### src/rtl/mini_src_pkg.sv
// Shared Mini-SRC definitions: opcodes, ALU codes, sequencer states,
// step encodings and the control word driven into the datapath.
package mini_src_pkg;

    localparam int ALU_W  = 4;
    localparam int STEP_W = 4;
    localparam int OP_W   = 5;

    // Opcodes as found in IR[31:27]
    localparam logic [OP_W-1:0] OP_LD   = 5'b00000;
    localparam logic [OP_W-1:0] OP_LDI  = 5'b00001;
    localparam logic [OP_W-1:0] OP_ST   = 5'b00010;
    localparam logic [OP_W-1:0] OP_ADD  = 5'b00011;
    localparam logic [OP_W-1:0] OP_SUB  = 5'b00100;
    localparam logic [OP_W-1:0] OP_SHR  = 5'b00101;
    localparam logic [OP_W-1:0] OP_SHL  = 5'b00110;
    localparam logic [OP_W-1:0] OP_ROR  = 5'b00111;
    localparam logic [OP_W-1:0] OP_ROL  = 5'b01000;
    localparam logic [OP_W-1:0] OP_AND  = 5'b01001;
    localparam logic [OP_W-1:0] OP_OR   = 5'b01010;
    localparam logic [OP_W-1:0] OP_ADDI = 5'b01011;
    localparam logic [OP_W-1:0] OP_ANDI = 5'b01100;
    localparam logic [OP_W-1:0] OP_ORI  = 5'b01101;
    localparam logic [OP_W-1:0] OP_MUL  = 5'b01110;
    localparam logic [OP_W-1:0] OP_DIV  = 5'b01111;
    localparam logic [OP_W-1:0] OP_NEG  = 5'b10000;
    localparam logic [OP_W-1:0] OP_NOT  = 5'b10001;
    localparam logic [OP_W-1:0] OP_BR   = 5'b10010;
    localparam logic [OP_W-1:0] OP_JR   = 5'b10011;
    localparam logic [OP_W-1:0] OP_JAL  = 5'b10100;
    localparam logic [OP_W-1:0] OP_IN   = 5'b10101;
    localparam logic [OP_W-1:0] OP_OUT  = 5'b10110;
    localparam logic [OP_W-1:0] OP_MFHI = 5'b10111;
    localparam logic [OP_W-1:0] OP_MFLO = 5'b11000;
    localparam logic [OP_W-1:0] OP_NOP  = 5'b11001;
    localparam logic [OP_W-1:0] OP_HALT = 5'b11010;

    // ALU operation selects understood by the datapath ALU
    localparam logic [ALU_W-1:0] ALU_ADD = 4'h0;
    localparam logic [ALU_W-1:0] ALU_SUB = 4'h1;
    localparam logic [ALU_W-1:0] ALU_AND = 4'h2;
    localparam logic [ALU_W-1:0] ALU_OR  = 4'h3;
    localparam logic [ALU_W-1:0] ALU_SHR = 4'h4;
    localparam logic [ALU_W-1:0] ALU_SHL = 4'h5;
    localparam logic [ALU_W-1:0] ALU_ROR = 4'h6;
    localparam logic [ALU_W-1:0] ALU_ROL = 4'h7;
    localparam logic [ALU_W-1:0] ALU_MUL = 4'h8;
    localparam logic [ALU_W-1:0] ALU_DIV = 4'h9;
    localparam logic [ALU_W-1:0] ALU_NEG = 4'hA;
    localparam logic [ALU_W-1:0] ALU_NOT = 4'hB;

    typedef enum logic [1:0] {
        ST_CLR  = 2'd0,
        ST_IDLE = 2'd1,
        ST_EXEC = 2'd2,
        ST_HALT = 2'd3
    } state_e;

    typedef logic [STEP_W-1:0] step_t;

    localparam step_t T0 = 4'd0;
    localparam step_t T1 = 4'd1;
    localparam step_t T2 = 4'd2;
    localparam step_t T3 = 4'd3;
    localparam step_t T4 = 4'd4;
    localparam step_t T5 = 4'd5;
    localparam step_t T6 = 4'd6;
    localparam step_t T7 = 4'd7;
    localparam step_t T8 = 4'd8;
    localparam step_t T9 = 4'd9;

    // Every control input of the datapath, RAM and select/encode logic
    typedef struct packed {
        logic [ALU_W-1:0] alu_opcode;
        logic reg_clear, mdr_select, inc_pc, gra, grb, grc, ba_read;
        logic regfile_read, hi_read, lo_read, z_hi_read, z_lo_read;
        logic pc_read, mdr_read, inport_read, c_read, mem_read;
        logic regfile_write, hi_write, lo_write, z_write, pc_write;
        logic mdr_write, ir_write, y_write, mar_write, mem_write, outport_write;
        logic con_write, run;
    } ctrl_t;

    // ALU operation applied in the Zin step of an opcode
    function automatic logic [ALU_W-1:0] alu_of(input logic [OP_W-1:0] op);
        logic [ALU_W-1:0] code;
        code = ALU_ADD;
        case (op)
            OP_SUB:          code = ALU_SUB;
            OP_SHR:          code = ALU_SHR;
            OP_SHL:          code = ALU_SHL;
            OP_ROR:          code = ALU_ROR;
            OP_ROL:          code = ALU_ROL;
            OP_AND, OP_ANDI: code = ALU_AND;
            OP_OR,  OP_ORI:  code = ALU_OR;
            OP_MUL:          code = ALU_MUL;
            OP_DIV:          code = ALU_DIV;
            OP_NEG:          code = ALU_NEG;
            OP_NOT:          code = ALU_NOT;
            default:         code = ALU_ADD;
        endcase
        return code;
    endfunction

    // Final step of an instruction; opcodes without an execute phase end at T3
    function automatic step_t last_step_of(input logic [OP_W-1:0] op);
        step_t s;
        s = T3;
        case (op)
            OP_LD:                                 s = T9;
            OP_ST:                                 s = T8;
            OP_MUL, OP_DIV, OP_BR:                 s = T7;
            OP_ADD, OP_SUB, OP_SHR, OP_SHL, OP_ROR,
            OP_ROL, OP_AND, OP_OR, OP_ADDI, OP_ANDI,
            OP_ORI, OP_LDI:                        s = T6;
            OP_NEG, OP_NOT:                        s = T5;
            OP_JR, OP_IN, OP_OUT, OP_MFHI, OP_MFLO: s = T4;
            OP_NOP, OP_JAL, OP_HALT:               s = T3;
            default:                               s = T3;
        endcase
        return s;
    endfunction

endpackage

### src/rtl/cu_step_decode.sv
// Combinational step decoder: turns (state, step, opcode, branch flag)
// into the full Moore control word for the current cycle.
module cu_step_decode
    import mini_src_pkg::*;
(
    input  state_e          i_state,
    input  step_t           i_step,
    input  logic [OP_W-1:0] i_opcode,
    input  logic            i_con,
    output ctrl_t           o_ctrl
);

    logic [ALU_W-1:0] w_alu;
    logic             w_is_imm;

    assign w_alu    = alu_of(i_opcode);
    assign w_is_imm = (i_opcode == OP_ADDI) || (i_opcode == OP_ANDI) || (i_opcode == OP_ORI);

    // Decode one control word per step; anything not named stays 0
    always_comb begin
        // NOTE: clearing the whole word first keeps every field assigned on every path, so no latches.
        o_ctrl = '0;
        case (i_state)
            ST_CLR:  o_ctrl.reg_clear = 1'b1;
            ST_IDLE: o_ctrl.run       = 1'b1;
            ST_HALT: o_ctrl.run       = 1'b0;
            ST_EXEC: begin
                o_ctrl.run = 1'b1;
                case (i_step)
                    T0: begin
                        o_ctrl.pc_read   = 1'b1;
                        o_ctrl.mar_write = 1'b1;
                        o_ctrl.inc_pc    = 1'b1;
                        o_ctrl.pc_write  = 1'b1;
                    end
                    T1: o_ctrl.mem_read = 1'b1;
                    T2: begin
                        o_ctrl.mdr_select = 1'b1;
                        o_ctrl.mdr_write  = 1'b1;
                    end
                    T3: begin
                        o_ctrl.mdr_read = 1'b1;
                        o_ctrl.ir_write = 1'b1;
                    end
                    default: begin
                        case (i_opcode)
                            OP_ADD, OP_SUB, OP_SHR, OP_SHL, OP_ROR, OP_ROL, OP_AND, OP_OR,
                            OP_ADDI, OP_ANDI, OP_ORI: begin
                                case (i_step)
                                    T4: begin
                                        o_ctrl.grb          = 1'b1;
                                        o_ctrl.regfile_read = 1'b1;
                                        o_ctrl.y_write      = 1'b1;
                                    end
                                    T5: begin
                                        o_ctrl.c_read       = w_is_imm;
                                        o_ctrl.grc          = !w_is_imm;
                                        o_ctrl.regfile_read = !w_is_imm;
                                        o_ctrl.alu_opcode   = w_alu;
                                        o_ctrl.z_write      = 1'b1;
                                    end
                                    T6: begin
                                        o_ctrl.z_lo_read     = 1'b1;
                                        o_ctrl.gra           = 1'b1;
                                        o_ctrl.regfile_write = 1'b1;
                                    end
                                    default: ;
                                endcase
                            end
                            OP_LDI, OP_LD, OP_ST: begin
                                case (i_step)
                                    T4: begin
                                        o_ctrl.grb     = 1'b1;
                                        o_ctrl.ba_read = 1'b1;
                                        o_ctrl.y_write = 1'b1;
                                    end
                                    T5: begin
                                        o_ctrl.c_read  = 1'b1;
                                        o_ctrl.z_write = 1'b1;
                                    end
                                    T6: begin
                                        o_ctrl.z_lo_read = 1'b1;
                                        if (i_opcode == OP_LDI) begin
                                            o_ctrl.gra           = 1'b1;
                                            o_ctrl.regfile_write = 1'b1;
                                        end else begin
                                            o_ctrl.mar_write = 1'b1;
                                        end
                                    end
                                    T7: begin
                                        if (i_opcode == OP_LD) begin
                                            o_ctrl.mem_read = 1'b1;
                                        end else if (i_opcode == OP_ST) begin
                                            o_ctrl.gra          = 1'b1;
                                            o_ctrl.regfile_read = 1'b1;
                                            o_ctrl.mdr_write    = 1'b1;
                                        end
                                    end
                                    T8: begin
                                        if (i_opcode == OP_LD) begin
                                            o_ctrl.mdr_select = 1'b1;
                                            o_ctrl.mdr_write  = 1'b1;
                                        end else if (i_opcode == OP_ST) begin
                                            o_ctrl.mem_write = 1'b1;
                                        end
                                    end
                                    T9: begin
                                        if (i_opcode == OP_LD) begin
                                            o_ctrl.mdr_read      = 1'b1;
                                            o_ctrl.gra           = 1'b1;
                                            o_ctrl.regfile_write = 1'b1;
                                        end
                                    end
                                    default: ;
                                endcase
                            end
                            OP_MUL, OP_DIV: begin
                                case (i_step)
                                    T4: begin
                                        o_ctrl.gra          = 1'b1;
                                        o_ctrl.regfile_read = 1'b1;
                                        o_ctrl.y_write      = 1'b1;
                                    end
                                    T5: begin
                                        o_ctrl.grb          = 1'b1;
                                        o_ctrl.regfile_read = 1'b1;
                                        o_ctrl.alu_opcode   = w_alu;
                                        o_ctrl.z_write      = 1'b1;
                                    end
                                    T6: begin
                                        o_ctrl.z_lo_read = 1'b1;
                                        o_ctrl.lo_write  = 1'b1;
                                    end
                                    T7: begin
                                        o_ctrl.z_hi_read = 1'b1;
                                        o_ctrl.hi_write  = 1'b1;
                                    end
                                    default: ;
                                endcase
                            end
                            OP_NEG, OP_NOT: begin
                                case (i_step)
                                    T4: begin
                                        o_ctrl.grb          = 1'b1;
                                        o_ctrl.regfile_read = 1'b1;
                                        o_ctrl.alu_opcode   = w_alu;
                                        o_ctrl.z_write      = 1'b1;
                                    end
                                    T5: begin
                                        o_ctrl.z_lo_read     = 1'b1;
                                        o_ctrl.gra           = 1'b1;
                                        o_ctrl.regfile_write = 1'b1;
                                    end
                                    default: ;
                                endcase
                            end
                            OP_BR: begin
                                case (i_step)
                                    T4: begin
                                        o_ctrl.gra          = 1'b1;
                                        o_ctrl.regfile_read = 1'b1;
                                        o_ctrl.con_write    = 1'b1;
                                    end
                                    T5: begin
                                        o_ctrl.pc_read = 1'b1;
                                        o_ctrl.y_write = 1'b1;
                                    end
                                    T6: begin
                                        o_ctrl.c_read  = 1'b1;
                                        o_ctrl.z_write = 1'b1;
                                    end
                                    T7: begin
                                        // Target is always computed; PC only loads when taken
                                        o_ctrl.z_lo_read = 1'b1;
                                        o_ctrl.pc_write  = i_con;
                                    end
                                    default: ;
                                endcase
                            end
                            OP_JR: if (i_step == T4) begin
                                o_ctrl.gra          = 1'b1;
                                o_ctrl.regfile_read = 1'b1;
                                o_ctrl.pc_write     = 1'b1;
                            end
                            OP_IN: if (i_step == T4) begin
                                o_ctrl.inport_read   = 1'b1;
                                o_ctrl.gra           = 1'b1;
                                o_ctrl.regfile_write = 1'b1;
                            end
                            OP_OUT: if (i_step == T4) begin
                                o_ctrl.gra           = 1'b1;
                                o_ctrl.regfile_read  = 1'b1;
                                o_ctrl.outport_write = 1'b1;
                            end
                            OP_MFHI: if (i_step == T4) begin
                                o_ctrl.hi_read       = 1'b1;
                                o_ctrl.gra           = 1'b1;
                                o_ctrl.regfile_write = 1'b1;
                            end
                            OP_MFLO: if (i_step == T4) begin
                                o_ctrl.lo_read       = 1'b1;
                                o_ctrl.gra           = 1'b1;
                                o_ctrl.regfile_write = 1'b1;
                            end
                            default: ;
                        endcase
                    end
                endcase
            end
            default: o_ctrl = '0;
        endcase
    end

endmodule

### src/rtl/control_unit.sv
// Mini-SRC control sequencer: CLR/IDLE/EXEC/HALT state machine with a
// step counter; the control word itself comes from cu_step_decode.
module control_unit
    import mini_src_pkg::*;
(
    input  logic             clk,
    input  logic             in_reset_n,
    input  logic             in_run,
    input  logic [31:0]      in_ir,
    input  logic             in_con,
    output logic [ALU_W-1:0] out_alu_opcode,
    output logic             out_reg_clear,
    output logic             out_mdr_select,
    output logic             out_inc_pc,
    output logic             out_gra,
    output logic             out_grb,
    output logic             out_grc,
    output logic             out_ba_read,
    output logic             out_regfile_read,
    output logic             out_hi_read,
    output logic             out_lo_read,
    output logic             out_z_hi_read,
    output logic             out_z_lo_read,
    output logic             out_pc_read,
    output logic             out_mdr_read,
    output logic             out_inport_read,
    output logic             out_c_read,
    output logic             out_mem_read,
    output logic             out_regfile_write,
    output logic             out_hi_write,
    output logic             out_lo_write,
    output logic             out_z_write,
    output logic             out_pc_write,
    output logic             out_mdr_write,
    output logic             out_ir_write,
    output logic             out_y_write,
    output logic             out_mar_write,
    output logic             out_mem_write,
    output logic             out_outport_write,
    output logic             out_con_write,
    output logic             out_run
);

    state_e          r_state;
    state_e          w_state_next;
    step_t           r_step;
    step_t           w_step_next;
    logic [OP_W-1:0] w_opcode;
    logic            w_last;
    logic            w_unused_ir;
    ctrl_t           w_ctrl;

    // Only the opcode field steers sequencing; operand fields go to select/encode.
    // The no-execute opcodes are recognised at T3, so the opcode on in_ir must
    // already be the incoming instruction's by the end of that step.
    assign w_opcode    = in_ir[31:27];
    assign w_unused_ir = ^in_ir[26:0];
    assign w_last      = (r_step >= last_step_of(w_opcode));

    // State and step registers; reset aborts any instruction at once
    always_ff @(posedge clk or negedge in_reset_n) begin
        if (!in_reset_n) begin
            r_state <= ST_CLR;
            r_step  <= T0;
        end else begin
            // NOTE: non-blocking updates so both registers see pre-edge values of each other.
            r_state <= w_state_next;
            r_step  <= w_step_next;
        end
    end

    // Next state: fetch/execute sequencing, instruction end per in_run, halt trap
    always_comb begin
        w_state_next = r_state;
        w_step_next  = r_step;
        case (r_state)
            ST_CLR: begin
                w_state_next = ST_IDLE;
                w_step_next  = T0;
            end
            ST_IDLE: begin
                w_step_next = T0;
                if (in_run) begin
                    w_state_next = ST_EXEC;
                end
            end
            ST_EXEC: begin
                if (w_last) begin
                    w_step_next = T0;
                    if (w_opcode == OP_HALT) begin
                        w_state_next = ST_HALT;
                    end else if (in_run) begin
                        w_state_next = ST_EXEC;
                    end else begin
                        w_state_next = ST_IDLE;
                    end
                end else begin
                    w_step_next = r_step + step_t'(1);
                end
            end
            ST_HALT: begin
                w_state_next = ST_HALT;
                w_step_next  = T0;
            end
            default: begin
                w_state_next = ST_CLR;
                w_step_next  = T0;
            end
        endcase
    end

    cu_step_decode u_step_decode (
        .i_state  (r_state),
        .i_step   (r_step),
        .i_opcode (w_opcode),
        .i_con    (in_con),
        .o_ctrl   (w_ctrl)
    );

    assign out_alu_opcode    = w_ctrl.alu_opcode;
    assign out_reg_clear     = w_ctrl.reg_clear;
    assign out_mdr_select    = w_ctrl.mdr_select;
    assign out_inc_pc        = w_ctrl.inc_pc;
    assign out_gra           = w_ctrl.gra;
    assign out_grb           = w_ctrl.grb;
    assign out_grc           = w_ctrl.grc;
    assign out_ba_read       = w_ctrl.ba_read;
    assign out_regfile_read  = w_ctrl.regfile_read;
    assign out_hi_read       = w_ctrl.hi_read;
    assign out_lo_read       = w_ctrl.lo_read;
    assign out_z_hi_read     = w_ctrl.z_hi_read;
    assign out_z_lo_read     = w_ctrl.z_lo_read;
    assign out_pc_read       = w_ctrl.pc_read;
    assign out_mdr_read      = w_ctrl.mdr_read;
    assign out_inport_read   = w_ctrl.inport_read;
    assign out_c_read        = w_ctrl.c_read;
    assign out_mem_read      = w_ctrl.mem_read;
    assign out_regfile_write = w_ctrl.regfile_write;
    assign out_hi_write      = w_ctrl.hi_write;
    assign out_lo_write      = w_ctrl.lo_write;
    assign out_z_write       = w_ctrl.z_write;
    assign out_pc_write      = w_ctrl.pc_write;
    assign out_mdr_write     = w_ctrl.mdr_write;
    assign out_ir_write      = w_ctrl.ir_write;
    assign out_y_write       = w_ctrl.y_write;
    assign out_mar_write     = w_ctrl.mar_write;
    assign out_mem_write     = w_ctrl.mem_write;
    assign out_outport_write = w_ctrl.outport_write;
    assign out_con_write     = w_ctrl.con_write;
    assign out_run           = w_ctrl.run;

endmodule

### config.mk
export PLATFORM = ihp-sg13g2
export DESIGN_NAME = control_unit
export DESIGN_NICKNAME = d
export VERILOG_FILES = /design/src/rtl/mini_src_pkg.sv /design/src/rtl/cu_step_decode.sv /design/src/rtl/control_unit.sv
export SDC_FILE = /design/constraint.sdc
export NUM_CORES = 1
export LEC_CHECK = 0
export CAP_MARGIN = 20
export CORE_UTILIZATION = 40
export DETAILED_ROUTE_END_ITERATION = 10
export DONT_BUFFER_PORTS = 1
export REMOVE_ABC_BUFFERS = 1
export SLEW_MARGIN = 40
export SYNTH_ARGS = -nofsm -noshare
export SYNTH_HDL_FRONTEND = slang
export SYNTH_SLANG_ARGS = --single-unit
### constraint.sdc
create_clock -name clk -period 1.3 [get_ports clk]
set_input_delay 0.195 -clock clk [delete_from_list [all_inputs] [get_ports clk]]
set_output_delay 0.195 -clock clk [all_outputs]
set_load 0.005 [all_outputs]
# Yosys cells after proc, flatten, opt, wreduce, memory -nomap -nowiden
# Memories as Yosys holds them, arrays and structs flattened.
# Cells that the tools add are included.
dict set report classes {
  add_sub_neg 1
  order_cmp 1
  eq_ne 38
  n_mux 76
  reduce_logical 25
}
# operator count
set ops {}
lappend ops {{5-bit equality test, second input constant} 9}
lappend ops {{5-bit by 4-bit equality test with 1-bit output, second input constant} 8}
lappend ops {{1-bit 2-to-1 mux} 37}
lappend ops {{16-bit OR reduction} 2}
lappend ops {{28-bit 2-to-1 mux} 1}
lappend ops {{1-bit one-hot mux with 2 select lines} 13}
lappend ops {{4-bit 2-to-1 mux} 6}
lappend ops {{3-bit OR reduction} 7}
lappend ops {{5-bit by 3-bit equality test with 1-bit output, second input constant} 4}
lappend ops {{4-bit by 3-bit equality test with 1-bit output, second input constant} 4}
lappend ops {{4-bit one-hot mux with 2 select lines} 2}
lappend ops {{2-bit 2-to-1 mux} 7}
lappend ops {{13-bit OR reduction} 1}
lappend ops {{1-bit one-hot mux with 3 select lines} 4}
lappend ops {{1-bit one-hot mux with 4 select lines} 3}
lappend ops {{11-bit OR reduction} 1}
lappend ops {{5-bit by 2-bit equality test with 1-bit output, second input constant} 2}
lappend ops {{9-bit 2-to-1 mux} 1}
lappend ops {{4-bit by 2-bit equality test with 1-bit output, second input constant} 2}
lappend ops {{4-bit equality test, second input constant} 2}
lappend ops {{2-bit one-hot mux with 4 select lines} 1}
lappend ops {{2-bit OR reduction} 4}
lappend ops {{8-bit OR reduction} 1}
lappend ops {{5-bit by 1-bit equality test with 1-bit output, second input constant} 1}
lappend ops {{other kinds (15)} 18}
dict set report word_totals {
  ff_bits 6
  rom_bits 256
  input_bits 36
  out_inout_bits 34
  word_cells 145
  memories 2
}
# name depth word_bits rd rd_ports_with_merged_regs write_ports line
set mem_list {}
lappend mem_list {{(no name shown)} 32 4 1 0 0 mini_src_pkg.sv:108} ;# case (op)
lappend mem_list {{(no name shown)} 32 4 1 0 0 mini_src_pkg.sv:87} ;# case (op)

# Logic depth before layout (Yosys ltp)
# Gate-level depths: netlist of run 1.
dict set report depth {
  ltp_word 8
  ltp_mapped 7
  ltp_nobuf 6
}

# Cells and area by module
# Synthesis of run 1 repeated with hierarchy kept, for this count alone.
dict set report hier_totals {
  cells_unflattened 196
  hier_area_um2 2177.1
}
# module instances cells_per_inst area_per_inst_um2 seq_area_each_um2
set modules_own_cells {}
lappend modules_own_cells {cu_step_decode 1 143 1375.1 0.0}
lappend modules_own_cells {control_unit 1 53 802.0 293.9}

# Least setup slack after synthesis of run 1
# Ideal clock, no wire load.
dict set report synth_timing {
  path_kind {input to register}
  from {in in_ir[27]}
  to {reg r_state[0]}
  setup_ps 117
  arrival_ps 1006
  required_time_ps 1183
  slack_ps 178
  path_stages 7
  path_buffers 1
  cell_sequence {buf_16 -> nor2_2 -> mux2_2 -> mux2_2 -> o21ai_1 -> a21o_2 -> a21o_1}
}
dict set report synth_via {
  elab_chain_len 4
}
# item line
set synth_rtl {}
lappend synth_rtl {{start, declared} control_unit.sv:9} ;# input logic [31:0] in_ir,
lappend synth_rtl {{memory read 32 x 4 bit or 5-bit equality test (tied branches)} --}
lappend synth_rtl {{4-bit >= comparator or 2-bit 2-to-1 mux (tied branches)} {control_unit.sv:58, control_unit.sv:90}}
lappend synth_rtl {{2-bit inequality test (no source line) or 2-bit 2-to-1 mux (tied branches)} --}
lappend synth_rtl {{2-bit AND reduction (no source line) or 2-bit one-hot mux with 4 select lines (tied branches)} --}
lappend synth_rtl {{end signal, assigned} control_unit.sv:67} ;# r_state <= w_state_next;
lappend synth_rtl {{end, declared} control_unit.sv:44} ;# state_e r_state;
# Parallel ways exist; a longest one is shown, timed or not. The select of a mux whose other input is x is not followed.
# A chain may end at the register's enable or synchronous reset.

# Worst setup path in the final report of run 1
dict set report layout_timing {
  from {reg r_step[1]}
  to {out out_hi_read}
}
dict set report layout_via {
  elab_chain_len 5
}
# item line
set layout_rtl {}
lappend layout_rtl {{start, declared} control_unit.sv:46} ;# step_t r_step;
lappend layout_rtl {{start signal, assigned} control_unit.sv:68} ;# r_step <= w_step_next;
lappend layout_rtl {{4-bit by 3-bit equality test with 1-bit output} cu_step_decode.sv:195} ;# OP_MFHI: if (i_step == T4) begin
lappend layout_rtl {{1-bit 2-to-1 mux} cu_step_decode.sv:195}
lappend layout_rtl {{1-bit 2-to-1 mux} cu_step_decode.sv:46} ;# case (i_opcode)
lappend layout_rtl {{9-bit 2-to-1 mux *} cu_step_decode.sv:29} ;# case (i_step)
lappend layout_rtl {{28-bit 2-to-1 mux *} cu_step_decode.sv:23} ;# case (i_state)
lappend layout_rtl {{end, declared} control_unit.sv:20} ;# output logic out_hi_read,
# Every way passes the cells marked *; elsewhere a longest branch is shown, timed or not.

==> impl_metrics.yaml, run 1 <==
run_status:
  outcome: "completed"
placement:
  port-buffer-count: 0
  hpwl_um: 4070
  placed_cells: 193
  pre_cts_slack_ns: 0.0874
  gp_congestion: 0.477
cts:
  cts_hold_buf: 0
  numCtsBuffers: 3
  clock-root-buffer: "buf_4"
  cts_buffer_depth: 2
  cts_sinks: 6
  cts_tree: "done"
  clk_latency_ns: 0.16
  path_clk_slew_ns: 0.03
  cts-htree-levels: 1
sta:
  fin_skew_ns: 0.00146
  relSlewSlack: 0.881
  drv_slew: 0
  setup_tns_ns: 0
  period_needed_ns: 1.25
  hold_viol: 0
  setup_viol: 0
  worstMarginPinSlew_ns: 0.298
  drv_fanout: 0
  max_freq_mhz: 801
  post-route-period-util: 0.961
  timing.final.ws_setup_ns: 0.0513
grt:
  antenna_found_initial: 0
  grt_pass1_wl_um: 8280
  grt_start_max_net_pins: 30
  grt-ovfl-total: 0
  grt_use_total: 0.0592
  first_global_vias: 1287
logic_synthesis:
  yosysSeqAreaShare: 0.131
  synthFlopType: "dfrbpq_1"
  ys_types: 36
  syn_inst: 194
  syn_area_per_cell_um2: 11.5
  synth-seq-cells: 6
  syn-cell-area_um2: 2240
  yosys_warnings: 1
routing:
  drtIter0Drc: 111
  drc: 0
  viasPerCell: 6.81
  routed_wl_um: 5340
  routed-via-count: 1424
  wl_per_cell_um: 25.5
  drtAntennaViolNets: 0
  first_pass_iters: 4
final_layout:
  syn_to_final_growth_pct: 4.70
  drive_gt1_frac: 0.191
  fin_nets: 247
  diodes: 0
  fin_cells: 209
setup_path:
  startpoint: "r_step[1]"
  crit_required_ns: 1.11
  arrival_ns: 1.05
  r2r_start: "r_step[1]"
  worst_setup_path_start_kind: "flop"
  critPathKind: "reg -> out"
  end_kind: "primary output"
  cp_max_fo: 7
power:
  share_comb_of_total_power: 0.576
  p_per_area_nw_per_um2: 523
  switching_share: 0.371
  p_switching_uw: 454
  clockPowerShare: 0.102
  p_leak_uw: 0.196
  peakVddDrop_v: 0.00315
  p_int_uw: 770
  p_seq_frac: 0.321
die:
  dieArea_um2: 12100
  start_util: 0.419
  die_w_um: 110
  coreArea_um2: 5340
  fp-row-count: 19
  fp.dieH_um: 110
  tap_cells: 0
  ios: 70
flow_run:
  max_cap_viol_count: 0
worst_hold_path:
  worstHoldPathType: "in -> async"
-- timing repair --
action                                 in CTS  in global routing
endpoints found under the hold margin       0                  0
setup endpoints to repair                  11                 18
gates cloned                                0                  0
gates resized for setup                     5                 18
pin swaps                                   1                  5
setup buffers                               2                 11
-- final timing paths --
check                              end  slack (ns)  cells past startpoint
max in group asynchronous    r_step[1]        1.15                      0
min                          r_step[3]        0.13                      0
max reg2reg                 r_state[0]        0.19                      6
min in group clk            r_state[1]        0.18                      2
min reg2reg                 r_state[1]        0.38                      2
max                        out_hi_read        0.05                      6
-- critical path, stage by stage, from the launching register on --
cell and delay (ns):
dfrbpq_1 0.22, nor2_2 0.09, nor2b_2 0.13, and2_2 0.16
nand3_1 0.11, buf_4 0.11, nor2_1 0.08
-- cell usage in the layout (no fill, tap or decap), types with 5 or more instances in the layout --
cell type  count
a21oi_1       10
a22oi_1        9
and2_1        11
buf_1         22
inv_1          5
nand2_1       13
nand2b_1       6
nand3_1       12
nor2_1        18
nor2_2         5
nor2b_1        7
nor3_1         8
nor3_2         6
o21ai_1       20
-- state kept, by name (all words and copies together) (netlist names) --
register and flops:
r_state 2, r_step 4
-- area by class of cell --
type	instances	area [um^2]
Clock buffer	3	43.5
Fill cell	344	3000
Inverter	6	34.5
Multi-Input combinational cell	166	1700
Sequential cell	6	301
Timing Repair Buffer	28	263
-- layer usage --
| metal | track usage | routed length [um] |
|---|---|---|
| Metal4 | 0 | 240 |
| Metal5 | 0 | 0 |
| Metal2 | 0.158 | 2780 |
| Metal3 | 0.0882 | 2320 |
-- kinds of logic (layout without fill, tap and decap cells) --
logic type | count (synthesis) | count (layout) | synth area share
XOR/XNOR | 4 | 4 | 0.0260
multiplexers | 5 | 5 | 0.0422
AO/OA/AOI/OAI | 44 | 44 | 0.196
buffers and inverters | 22 | 37 | 0.135
AND/OR/NAND/NOR | 113 | 113 | 0.470
flip-flops | 6 | 6 | 0.131
-- power groups by stage --
| stage | logic (uW) | registers [uW] | clock network (uW) |
|---|---|---|---|
| finish | 706 | 393 | 125 |
| global route | 787 | 402 | 138 |
| CTS | 597 | 384 | 128 |
| detailed placement | 573 | 383 | 0 |
| global placement | 563 | 384 | 0 |
| floorplan | 382 | 403 | 0 |
-- Yosys cell counts (6+ instances only) --
| library cell | instances | area share |
|---|---|---|
| and2_1 | 12 | 0.049 |
| nor3_1 | 12 | 0.049 |
| a22oi_1 | 9 | 0.044 |
| nand3_1 | 12 | 0.049 |
| o21ai_1 | 20 | 0.081 |
| nand2b_1 | 7 | 0.028 |
| nor2b_1 | 9 | 0.037 |
| dfrbpq_1 | 6 | 0.13 |
| a21oi_1 | 10 | 0.041 |
| nor2_1 | 20 | 0.065 |
| nand2_1 | 15 | 0.049 |
-- per-stage QoR --
stage / utilization / total power [uW] / hold slack (ns) / cell area (um^2)
finish: 0.438 / 1220 / 0.133 / 2340
global route: 0.438 / 1330 / 0.124 / 2340
CTS: 0.404 / 1110 / 0.132 / 2160
detailed placement: 0.389 / 956 / 0.295 / 2080
global placement: 0.389 / 947 / 0.294 / 2080
floorplan: - / 785 / 0.292 / 1970
Power figures use the tool's default switching activity.
==> run 2, diff against run 1 <==
CORE_UTILIZATION = 35   (was 40)
clock period = 1.2 ns   (was 1.3 ns; I/O delays follow)
==> impl_metrics.yaml, run 2 (synthesis results as in run 1) <==
setup_path:
  r2r_start: "r_step[3]"
  r2r_end: "r_state[0]"
  worst_setup_path_start_kind: "flop"
  slowest_delay_ns: 0.18
  crit_slowest_cell: "dfrbpq_2"
  cp_max_fo: 3
  path_cells: "nand2b_2 > or2_1 > nor2_2 > nand2_2 > buf_1 > o21ai_1"
  critPathKind: "reg -> out"
  arrival_ns: 1.03
  crit_required_ns: 1.02
  reg2reg_slack_ns: 0.09
  end_kind: "primary output"
  reg2reg_depth: 7
cts:
  clock-root-buffer: "buf_4"
  cts_hold_buf: 0
  clk_latency_ns: 0.15
  cts-htree-levels: 1
  path_clk_slew_ns: 0.03
  cts_buffer_depth: 2
  cts_sinks: 6
  numCtsBuffers: 3
  cts_tree: "done"
routing:
  first_pass_iters: 4
  wl_per_cell_um: 25.9
  drtIter0Drc: 111
  metal2_length_um: 2930
  drc: 0
  drtAntennaViolNets: 0
  routed-via-count: 1440
  metal3_length_um: 2610
  routed_wl_um: 5770
  wl_metal4_um: 224
  viasPerCell: 6.46
sta:
  drv_slew: 0
  whs_ns: 0.120
  max_freq_mhz: 823
  fin_skew_ns: 0.000720
  drv_fanout: 0
  period_needed_ns: 1.21
  timing.final.ws_setup_ns: -0.0148
  rsz0062_at_grt: "true"
  setup_viol: 3
  hold_viol: 0
  post-route-period-util: 1.01
  relSlewSlack: 0.911
  worstMarginPinSlew_ns: 0.222
final_layout:
  final_core_utilization: 0.408
  multi_input_area_um2: 1730
  reg_top3: "r_step x4, r_state x2"
  top_register: "r_step"
  seqCellArea_um2: 305
  drive_gt1_frac: 0.238
  fin_nets: 261
  diodes: 0
  largest_reg_flops: 4
  final_common_cell: "buf_1"
  nFillCells: 398
  syn_to_final_growth_pct: 9.89
  most-common-layout-cells: "30 x buf_1, 20 x o21ai_1, 16 x nor2_1"
placement:
  hpwl_um: 4290
  gp_congestion: 0.485
  port-buffer-count: 0
grt:
  antenna_found_initial: 0
  grt_start_max_net_pins: 30
  grt_pass1_wl_um: 8410
  grt-ovfl-total: 0
  grt_use_total: 0.0560
  first_global_vias: 1335
flow_run:
  max_cap_viol_count: 0
die:
  start_util: 0.371
  dieArea_um2: 13200
  fp.dieH_um: 115
  ios: 70
  die_w_um: 115
  coreArea_um2: 6020
  tap_cells: 0
  fp-row-count: 20
run_status:
  outcome: "complete, but fails checks"
  violations: "setup timing"
power:
  peakVddDrop_v: 0.00275
  p_per_area_nw_per_um2: 545
  total_power_uw: 1340
  p_leak_uw: 0.231
worst_hold_path:
  worstHoldPathType: "in -> async"
## run 2: timing repair
item	in CTS	in global routing
pin swaps	5	17
gates cloned	0	0
gates resized for setup	11	22
setup endpoints to repair	24	25
setup buffers	3	16
## run 2: how the worst max path moves through the flow
stage | start | to | slack [ns] | depth (start not counted)
after floorplan | r_step[1] | out_inport_read | 0.06 | 5
after global placement | in_ir[29] | out_gra | 0.07 | 6
after detailed placement | in_ir[29] | out_gra | 0.07 | 6
after CTS | r_step[1] | out_c_read | -0.02 | 4
after global routing | r_step[3] | out_gra | -0.08 | 6
final | r_step[3] | out_mem_read | -0.01 | 6
## run 2: layer usage
layer	track usage	vias to the layer above	part of all wire
Metal5	0	-	0
Metal4	0	0	0.039
Metal3	0.0914	31	0.45
Metal2	0.138	672	0.51
Metal1	-	737	-
## run 2: worst max-delay path, delay by kind of cell (launching register included)
kind / cells / cell delay (ns)
AOI/OAI and AO/OA: 1 / 0.14
buffers and inverters: 1 / 0.07
DFF: 1 / 0.18
and+or+nand+nor: 4 / 0.48
## run 2: power breakdown
part	internal, uW	switching (uW)
sequential	371	42.8
combinational	365	428
clock	90.8	41.5
total	828	512
## run 2: metrics by stage
step                      cells  setup slack [ns]  setup TNS, ns  area (um^2)
after CTS                   207           -0.0229         -0.115         2240
final                       223           -0.0148        -0.0186         2460
after floorplan             178            0.0593              0         1970
after global placement      201            0.0731              0         2140
after global routing        223           -0.0799         -0.599         2460
after detailed placement    201            0.0680              0         2140
## run 2: final cells by class
type | instances | share of cell area
flip-flops and latches | 6 | 0.124
clock buffers | 3 | 0.0177
multi-input cells | 166 | 0.703
repair buffers | 42 | 0.141
inverters | 6 | 0.0140
==> run 3, diff against run 2 <==
RECOVER_POWER = 100   (was default)
==> impl_metrics.yaml, run 3 (synthesis results as in run 1) <==
run_status:
  outcome: "complete, but fails checks"
  violations: "setup timing"
routing:
  routed-via-count: 1449
  drtAntennaViolNets: 0
  wl_per_cell_um: 25.9
  metal2_length_um: 2920
  drtIter0Drc: 86
  first_pass_iters: 4
  routed_wl_um: 5770
  drc: 0
  metal3_length_um: 2640
  wl_metal4_um: 219
  viasPerCell: 6.50
sta:
  rsz0062_at_grt: "true"
  max_freq_mhz: 824
  hold_viol: 0
  whs_ns: 0.120
  period_needed_ns: 1.21
  drv_fanout: 0
  timing.final.ws_setup_ns: -0.0142
  setup_viol: 2
  drv_slew: 0
  fin_skew_ns: 0.000720
  relSlewSlack: 0.911
  post-route-period-util: 1.01
  worstMarginPinSlew_ns: 0.224
  setup_tns_ns: -0.0172
power:
  peakVddDrop_v: 0.00275
  p_leak_uw: 0.231
  p_per_area_nw_per_um2: 544
setup_path:
  crit_slowest_cell: "dfrbpq_2"
  crit_required_ns: 1.02
  cp_max_fo: 3
  path_buf_inv: 1
  critPathKind: "reg -> out"
  cpLargestDelayFamily: "simple AND/OR/NAND/NOR gates"
  worst_setup_path_start_kind: "flop"
  path_cells: "nand2b_2 > or2_1 > nor2_2 > nand2_2 > buf_1 > o21ai_1"
  end_kind: "primary output"
  arrival_ns: 1.03
  slowest_delay_ns: 0.18
die:
  start_util: 0.371
  coreArea_um2: 6020
  fp-row-count: 20
  fp.dieH_um: 115
  dieArea_um2: 13200
  die_w_um: 115
  ios: 70
  tap_cells: 0
cts:
  cts-htree-levels: 1
  clk_latency_ns: 0.15
  numCtsBuffers: 3
  cts_sinks: 6
  clock-root-buffer: "buf_4"
  path_clk_slew_ns: 0.03
  cts_tree: "done"
  cts_hold_buf: 0
  cts_buffer_depth: 2
final_layout:
  final_common_cell: "buf_1"
  fin_nets: 261
  syn_to_final_growth_pct: 9.65
  final_core_utilization: 0.407
  fin_cells: 223
  diodes: 0
  reg_top3: "r_step x4, r_state x2"
  largest_reg_flops: 4
  drive_gt1_frac: 0.229
  most-common-layout-cells: "30 x buf_1, 20 x o21ai_1, 17 x nor2_1"
  top_register: "r_step"
  nFillCells: 400
grt:
  grt_use_total: 0.0560
  antenna_found_initial: 0
  grtUsagemetal3: 0.0914
  grt_pass1_wl_um: 8410
  first_global_vias: 1335
  grtUsagemetal4: 0
  grt-ovfl-total: 0
  use_metal2: 0.138
  grt_busiest_layer: "Metal2"
  grt_start_max_net_pins: 30
placement:
  placed_cells: 201
  port-buffer-count: 0
  pre_cts_slack_ns: 0.0680
  hpwl_um: 4290
  gp_congestion: 0.485
worst_hold_path:
  worstHoldPathType: "in -> async"
flow_run:
  max_cap_viol_count: 0
run 3: report_power, final:
group / switching, uW / total [uW] / internal, uW
combinational: 426 / 788 / 361
clock: 41.5 / 133 / 90.8
sequential: 42.8 / 414 / 371
run 3: per-layer routing:
layer,vias up,part of all wire
Metal5,-,0
Metal4,0,0.038
Metal3,33,0.46
Metal2,678,0.51
Metal1,738,-
run 3: final timing paths:
| check | endpoint | slack [ns] | startpoint | depth (start not counted) |
|---|---|---|---|---|
| min reg2reg | r_step[1] | 0.41 | r_step[1] | 2 |
| min | r_step[0] | 0.12 | in_reset_n | 0 |
| max reg2reg | r_state[0] | 0.04 | r_step[3] | 7 |
| max | out_mem_read | -0.01 | r_step[3] | 6 |
| max in group asynchronous | r_step[3] | 1.06 | in_reset_n | 0 |
| min in group clk | r_state[1] | 0.17 | in_run | 2 |
run 3: worst register-to-register path, stage by stage (launching register included):
cell      delay, ns
dfrbpq_2       0.18
buf_1          0.08
buf_1          0.08
inv_2          0.09
mux2_2         0.20
o21ai_1        0.08
a21o_1         0.20
a21o_1         0.13
run 3: layout make-up:
type | instances | area, um^2 | area share
repair buffers | 42 | 347 | 0.141
flip-flops and latches | 6 | 305 | 0.124
multi-input cells | 166 | 1720 | 0.703
inverters | 6 | 34.5 | 0.0141
clock buffers | 3 | 43.5 | 0.0178
run 3: repair_timing:
item	in CTS	in global routing
pin swaps	5	17
resized for setup	11	22
endpoints found under the hold margin	0	0
endpoints found under the setup margin	24	25
setup buffers	3	16
run 3: per-stage QoR:
stage / power, uW / cell area [um^2]
floorplan: 850 / 1970
global placement: 1050 / 2140
detailed placement: 1050 / 2140
CTS: 1220 / 2240
global route: 1430 / 2450
finish: 1330 / 2450
